==> config.mk <==
export PLATFORM = asap7
export DESIGN_NAME = dso100_usb_otg_power_ctrl
export DESIGN_NICKNAME = d
export VERILOG_FILES = /design/src/rtl/dso100_usb_pkg.sv /design/src/rtl/dso100_sync2.sv /design/src/rtl/dso100_usb_otg_power_ctrl.sv
export SDC_FILE = /design/constraint.sdc
export NUM_CORES = 1
export LEC_CHECK = 0
export ABC_AREA = 1
export BUFFER_PORTS_ARGS = -buffer_cell BUFx2_ASAP7_75t_R
export CAP_MARGIN = 15
export CORE_MARGIN = 0.75
export CORE_UTILIZATION = 30
export CORNER = BC
export CTS_CLUSTER_SIZE = 16
export DETAILED_ROUTE_END_ITERATION = 16
export PLACE_DENSITY = 0.55
export SYNTH_ARGS = -nofsm -noshare
export SYNTH_HDL_FRONTEND = slang
export SYNTH_HIERARCHICAL = 1
export SYNTH_MINIMUM_KEEP_SIZE = 0
export SYNTH_SLANG_ARGS = --single-unit
==> constraint.sdc <==
# times in ps, capacitances in fF
create_clock -name aclk -period 220 [get_ports aclk]
set_clock_uncertainty 20 [all_clocks]
set_input_delay 11 -clock aclk [delete_from_list [all_inputs] [get_ports aclk]]
set_output_delay 11 -clock aclk [all_outputs]
set_load 0.5 [all_outputs]
==> src/rtl/dso100_usb_pkg.sv <==
// Shared types and helpers for the USB OTG PHY reset / VBUS power sequencer.
package dso100_usb_pkg;

    localparam int unsigned FAULT_CNT_W = 8;

    typedef enum logic [1:0] {
        StRstAssert  = 2'd0,
        StRstRecover = 2'd1,
        StRun        = 2'd2,
        StFaultOff   = 2'd3
    } state_e;

    function automatic logic [FAULT_CNT_W-1:0] sat_inc(input logic [FAULT_CNT_W-1:0] v);
        return (v == '1) ? v : v + FAULT_CNT_W'(1);
    endfunction

endpackage

==> src/rtl/dso100_sync2.sv <==
// Two-flop synchroniser for a single asynchronous level, with a selectable reset value.
module dso100_sync2 #(
    parameter logic RESET_VAL = 1'b0
) (
    input  logic clk_i,
    input  logic rst_ni,
    input  logic d_i,
    output logic q_o
);

    logic meta_q;
    logic sync_q;

    always_ff @(posedge clk_i) begin
        if (!rst_ni) begin
            meta_q <= RESET_VAL;
            sync_q <= RESET_VAL;
        end else begin
            meta_q <= d_i;
            sync_q <= meta_q;
        end
    end

    assign q_o = sync_q;

endmodule

==> src/rtl/dso100_usb_otg_power_ctrl.sv <==
// Sequences the USB OTG PHY reset pulse and VBUS switch, with overcurrent filtering,
// timed fault retry and a saturating fault counter reported to the PS.
module dso100_usb_otg_power_ctrl
    import dso100_usb_pkg::*;
#(
    parameter int unsigned CNT_W                 = 24,
    parameter int unsigned RESET_PULSE_CYCLES    = 100000,
    parameter int unsigned RESET_RECOVERY_CYCLES = 10000,
    parameter int unsigned OC_FILTER_CYCLES      = 1000,
    parameter int unsigned OC_RETRY_CYCLES       = 10000000
) (
    input  logic                   aclk,
    input  logic                   aresetn,
    input  logic                   reset_req,
    input  logic                   otg_vbusoc_n,
    input  logic                   fault_clr,
    output logic                   otg_resetn,
    output logic                   vbus_en,
    output logic                   phy_ready,
    output logic                   pwrfault,
    output logic [FAULT_CNT_W-1:0] fault_cnt
);

    localparam int unsigned FILT_W = $clog2(OC_FILTER_CYCLES + 1);

    localparam logic [CNT_W-1:0]  PulseLoad   = CNT_W'(RESET_PULSE_CYCLES - 1);
    localparam logic [CNT_W-1:0]  RecoverLoad = CNT_W'(RESET_RECOVERY_CYCLES - 1);
    localparam logic [CNT_W-1:0]  RetryLoad   = CNT_W'(OC_RETRY_CYCLES - 1);
    localparam logic [FILT_W-1:0] FiltLast    = FILT_W'(OC_FILTER_CYCLES - 1);

    state_e                 state_q, state_d;
    logic [CNT_W-1:0]       cnt_q, cnt_d;
    logic [FILT_W-1:0]      filt_q, filt_d;
    logic [FAULT_CNT_W-1:0] fault_cnt_q, fault_cnt_d;
    logic                   reset_req_q;
    logic                   otg_resetn_q, vbus_en_q, phy_ready_q, pwrfault_q;

    logic vbusoc_n_sync;
    logic oc;
    logic req_edge;

    // Reset value 1 means "no overcurrent" until real samples arrive.
    dso100_sync2 #(
        .RESET_VAL (1'b1)
    ) u_oc_sync (
        .clk_i  (aclk),
        .rst_ni (aresetn),
        .d_i    (otg_vbusoc_n),
        .q_o    (vbusoc_n_sync)
    );

    assign oc       = ~vbusoc_n_sync;
    assign req_edge = reset_req & ~reset_req_q;

    always_comb begin
        state_d     = state_q;
        cnt_d       = cnt_q;
        filt_d      = '0;
        fault_cnt_d = fault_cnt_q;

        if (req_edge) begin
            state_d = StRstAssert;
            cnt_d   = PulseLoad;
        end else begin
            unique case (state_q)
                StRstAssert: begin
                    if (cnt_q == '0) begin
                        state_d = StRstRecover;
                        cnt_d   = RecoverLoad;
                    end else begin
                        cnt_d = cnt_q - CNT_W'(1);
                    end
                end
                StRstRecover: begin
                    if (cnt_q == '0) begin
                        state_d = StRun;
                    end else begin
                        cnt_d = cnt_q - CNT_W'(1);
                    end
                end
                StRun: begin
                    if (oc) begin
                        if (filt_q == FiltLast) begin
                            state_d     = StFaultOff;
                            cnt_d       = RetryLoad;
                            fault_cnt_d = sat_inc(fault_cnt_q);
                        end else begin
                            filt_d = filt_q + FILT_W'(1);
                        end
                    end
                end
                StFaultOff: begin
                    if (cnt_q == '0) begin
                        state_d = StRun;
                    end else begin
                        cnt_d = cnt_q - CNT_W'(1);
                    end
                end
                default: begin
                    state_d = StRstAssert;
                    cnt_d   = PulseLoad;
                end
            endcase
        end

        if (fault_clr) begin
            fault_cnt_d = '0;
        end
    end

    always_ff @(posedge aclk) begin
        if (!aresetn) begin
            state_q      <= StRstAssert;
            cnt_q        <= PulseLoad;
            filt_q       <= '0;
            fault_cnt_q  <= '0;
            reset_req_q  <= 1'b0;
            otg_resetn_q <= 1'b0;
            vbus_en_q    <= 1'b0;
            phy_ready_q  <= 1'b0;
            pwrfault_q   <= 1'b0;
        end else begin
            state_q      <= state_d;
            cnt_q        <= cnt_d;
            filt_q       <= filt_d;
            fault_cnt_q  <= fault_cnt_d;
            reset_req_q  <= reset_req;
            // Outputs decode the next state so they move on the same edge as the FSM.
            otg_resetn_q <= (state_d != StRstAssert);
            vbus_en_q    <= (state_d == StRun);
            phy_ready_q  <= (state_d == StRun);
            pwrfault_q   <= (state_d == StFaultOff);
        end
    end

    assign otg_resetn = otg_resetn_q;
    assign vbus_en    = vbus_en_q;
    assign phy_ready  = phy_ready_q;
    assign pwrfault   = pwrfault_q;
    assign fault_cnt  = fault_cnt_q;

endmodule

==> results.tsv <==
stage	metric	value	unit
run_status	outcome	finished, final reports clean	
power	cellPowerDensity	10500	nW/µm²
sta	fin_crit_sh	0.997	
synth	synth_nets	359	
layout	diodes	0	
layout	multi_input_area	25.1	µm²
route	routedWlPerCell	1.37	µm
clock_tree	cts-root-buf	BUFx4	
critical_path	arrival	232	ps
critical_path	cp-end-kind	flop	
layout	drive_gt1_frac	0.369	
critical_path	crit_path_start	cnt_q[0]	
floorplan	rows	44	
layout	fill_cells	698	
synth	synth_area_leaders	DFFHQNx1 34%, AOI21x1 11%, NAND2x1 9.7%, NOR2x1 6.7%, INVx1 5.5%	
grt	grt_usage	0.0532	
synth	synth_top_area_share	0.337	
placement	port_buffers	16	
sta	slew_headroom	0.796	
route	drtIter0Drc	26	
synth	synth_area_leader_cell	DFFHQNx1	
power	ir_worst_vdd	0.00380	V
sta	fin_crit	219	ps
layout	final_common_cell	BUFx3	
layout	mostFrequentLayoutCells	68 x BUFx3, 51 x INVx1, 50 x DFFHQNx1, 48 x NAND2x1, 39 x AOI21x1	
hold_path	holdCritPathClass	in2reg	
sta	setup_violations	0	
sta	rsz0062_at_grt	yes	
route	drc	0	
layout	nets	465	
grt	grt_max_degree	19	
synth	syn-instance-count	354	
synth	synth_cell_types	29	
job	cap_viol_max_count	0	
clock_tree	cts_buffer_depth	2	
placement	dp_hpwl	581	µm
synth	synth-seq-cells	50	
route	wirelength	751	µm
sta	drv_slew	0	
clock_tree	cts_tree	built	
synth	yosysWarningCount	33	
sta	worstMarginPinSlew	65.4	ps
sta	fmax	4560	MHz
synth	syn_area	43.2	µm²
route	first_pass_iters	2	
power	p_leak	40.7	nW
critical_path	required	233	ps
clock_tree	clk_latency	47	ps
grt	overflow	0	
layout	ff_latch_area	14.6	µm²
floorplan	io_pins	17	
critical_path	critical_path_class	reg2reg	
clock_tree	clk_pin_slew_worst_paths	28	ps
floorplan	die_w	13.5	µm
grt	grt_pass1_wl	1.25	mm
critical_path	path_max_fanout	3	
route	vias	3059	
route	ant_nets	0	
clock_tree	cts_max_level	2	
hold_path	worstHoldStart	fault_clr	
placement	place_congestion	0.527	
floorplan	initial_utilization	0.304	
sta	finalHoldViolations	0	
critical_path	r2r-start	cnt_q[0]	
floorplan	die_area	182	µm²
clock_tree	numClockSinks	50	
grt	grt_pass1_vias	2956	
synth	syn_avg_cell_area	0.122	µm²
sta	whs	1.57	ps
critical_path	start_kind	flop	
floorplan	die_h	13.5	µm
layout	utilization	0.390	
clock_tree	cts_made_buffers	5	
layout	syn2layout_area_growth	28.6	%
synth	synth-seq-area-share	0.337	
route	routed_via_density	5.57	
floorplan	core-area	142	µm²
-- cell usage after synthesis --
cell and number:
AND2x2 15, AND3x1 13, AND4x1 2, AO21x1 21, AOI211x1 3, AOI21x1 39, BUFx2 4, BUFx3 5
BUFx6f 2, DFFHQNx1 50, INVx1 54, INVx2 2, INVx3 3, NAND2x1 48, NAND2x2 7, NAND3x1 12
NAND3x2 1, NOR2x1 33, NOR2x2 3, NOR3x1 2, OA211x2 1, OA21x2 6, OAI21x1 14, OR2x2 1
OR3x1 2, OR4x1 1, OR5x1 1, XNOR2x2 1, XOR2x2 8
-- worst max-delay path, cell delays in order (launching register included) --
cell and delay, ps:
DFFHQNx1 48, NAND2x2 16, NOR2x2 13, NAND2x2 13, NOR2x2 16, NAND2x2 16, AOI21x1 15, BUFx3 19
AOI21x1 10, NAND2x1 8, AOI21x1 9
-- timing repair --
action,4_1_cts,5_1_grt
resized for setup,1,7
hold endpoints to repair,11,0
pin swaps,5,20
setup buffers,5,10
hold buffers,18,0
setup endpoints to repair,13,25
-- routing by layer --
| metal | share of wire | global-route usage | routed length (µm) |
|---|---|---|---|
| M2 | 0.43 | 0.121 | 321 |
| M3 | 0.51 | 0.111 | 381 |
| M4 | 0.043 | 0.0146 | 32 |
| M5 | 0.020 | 0.00999 | 15 |
| M6 | 0 | 0 | 0 |
| M7 | 0 | 0 | 0 |
-- where the power goes --
part           switching, mW  internal (mW)  total [mW]
clock network          0.135         0.0698       0.204
registers            0.00155          0.342       0.343
logic                 0.0173         0.0191      0.0365
-- layout make-up --
cell class	count	share of cell area
multi-input combinational	234	0.451
sequential	50	0.262
timing repair buffer	110	0.172
inverter	59	0.0493
tap	88	0.0462
clock inverter	3	0.0102
clock buffer	5	0.00918
-- through the flow --
stage / cell area (µm²) / total power [mW] / worst slack, ps / cells / TNS (ps)
after floorplan: 43.4 / 0.378 / -22.1 / 354 / -284
after global placement: 51.7 / 0.385 / -5.97 / 508 / -52.6
after detailed placement: 51.7 / 0.385 / -5.03 / 508 / -34.9
after CTS: 54.5 / 0.587 / -0.552 / 539 / -0.607
after global routing: 55.6 / 0.598 / -5.77 / 549 / -43.1
final: 55.6 / 0.584 / 0.733 / 549 / 0
-- state kept, by name, indices dropped and copies added (netlist names) --
| register | cells |
|---|---|
| cnt_q | 24 |
| phy_ready | 1 |
| u_oc_sync/q_o | 1 |
| pwrfault | 1 |
| state_q | 2 |
| otg_resetn | 1 |
| reset_req_q | 1 |
| filt_q | 10 |
| u_oc_sync/meta_q | 1 |
| fault_cnt | 8 |
-- worst paths after layout --
kind,cells after the start,to,slack (ps)
setup / recovery,10,cnt_q[18],0.7
setup reg to reg,10,cnt_q[18],0.7
hold reg to reg,1,fault_cnt[6],20
hold / removal,6,fault_cnt[1],2
-- cells by family (layout without fill, tap and decap cells) --
family / count (synthesis) / count (layout) / synth area share
buffers and inverters: 70 / 177 / 0.0860
flip-flops: 50 / 50 / 0.337
XOR/XNOR: 9 / 9 / 0.0334
AND/OR/NAND/NOR: 141 / 141 / 0.329
AO/OA/AOI/OAI: 84 / 84 / 0.215
(Power assumes the default switching activity.)
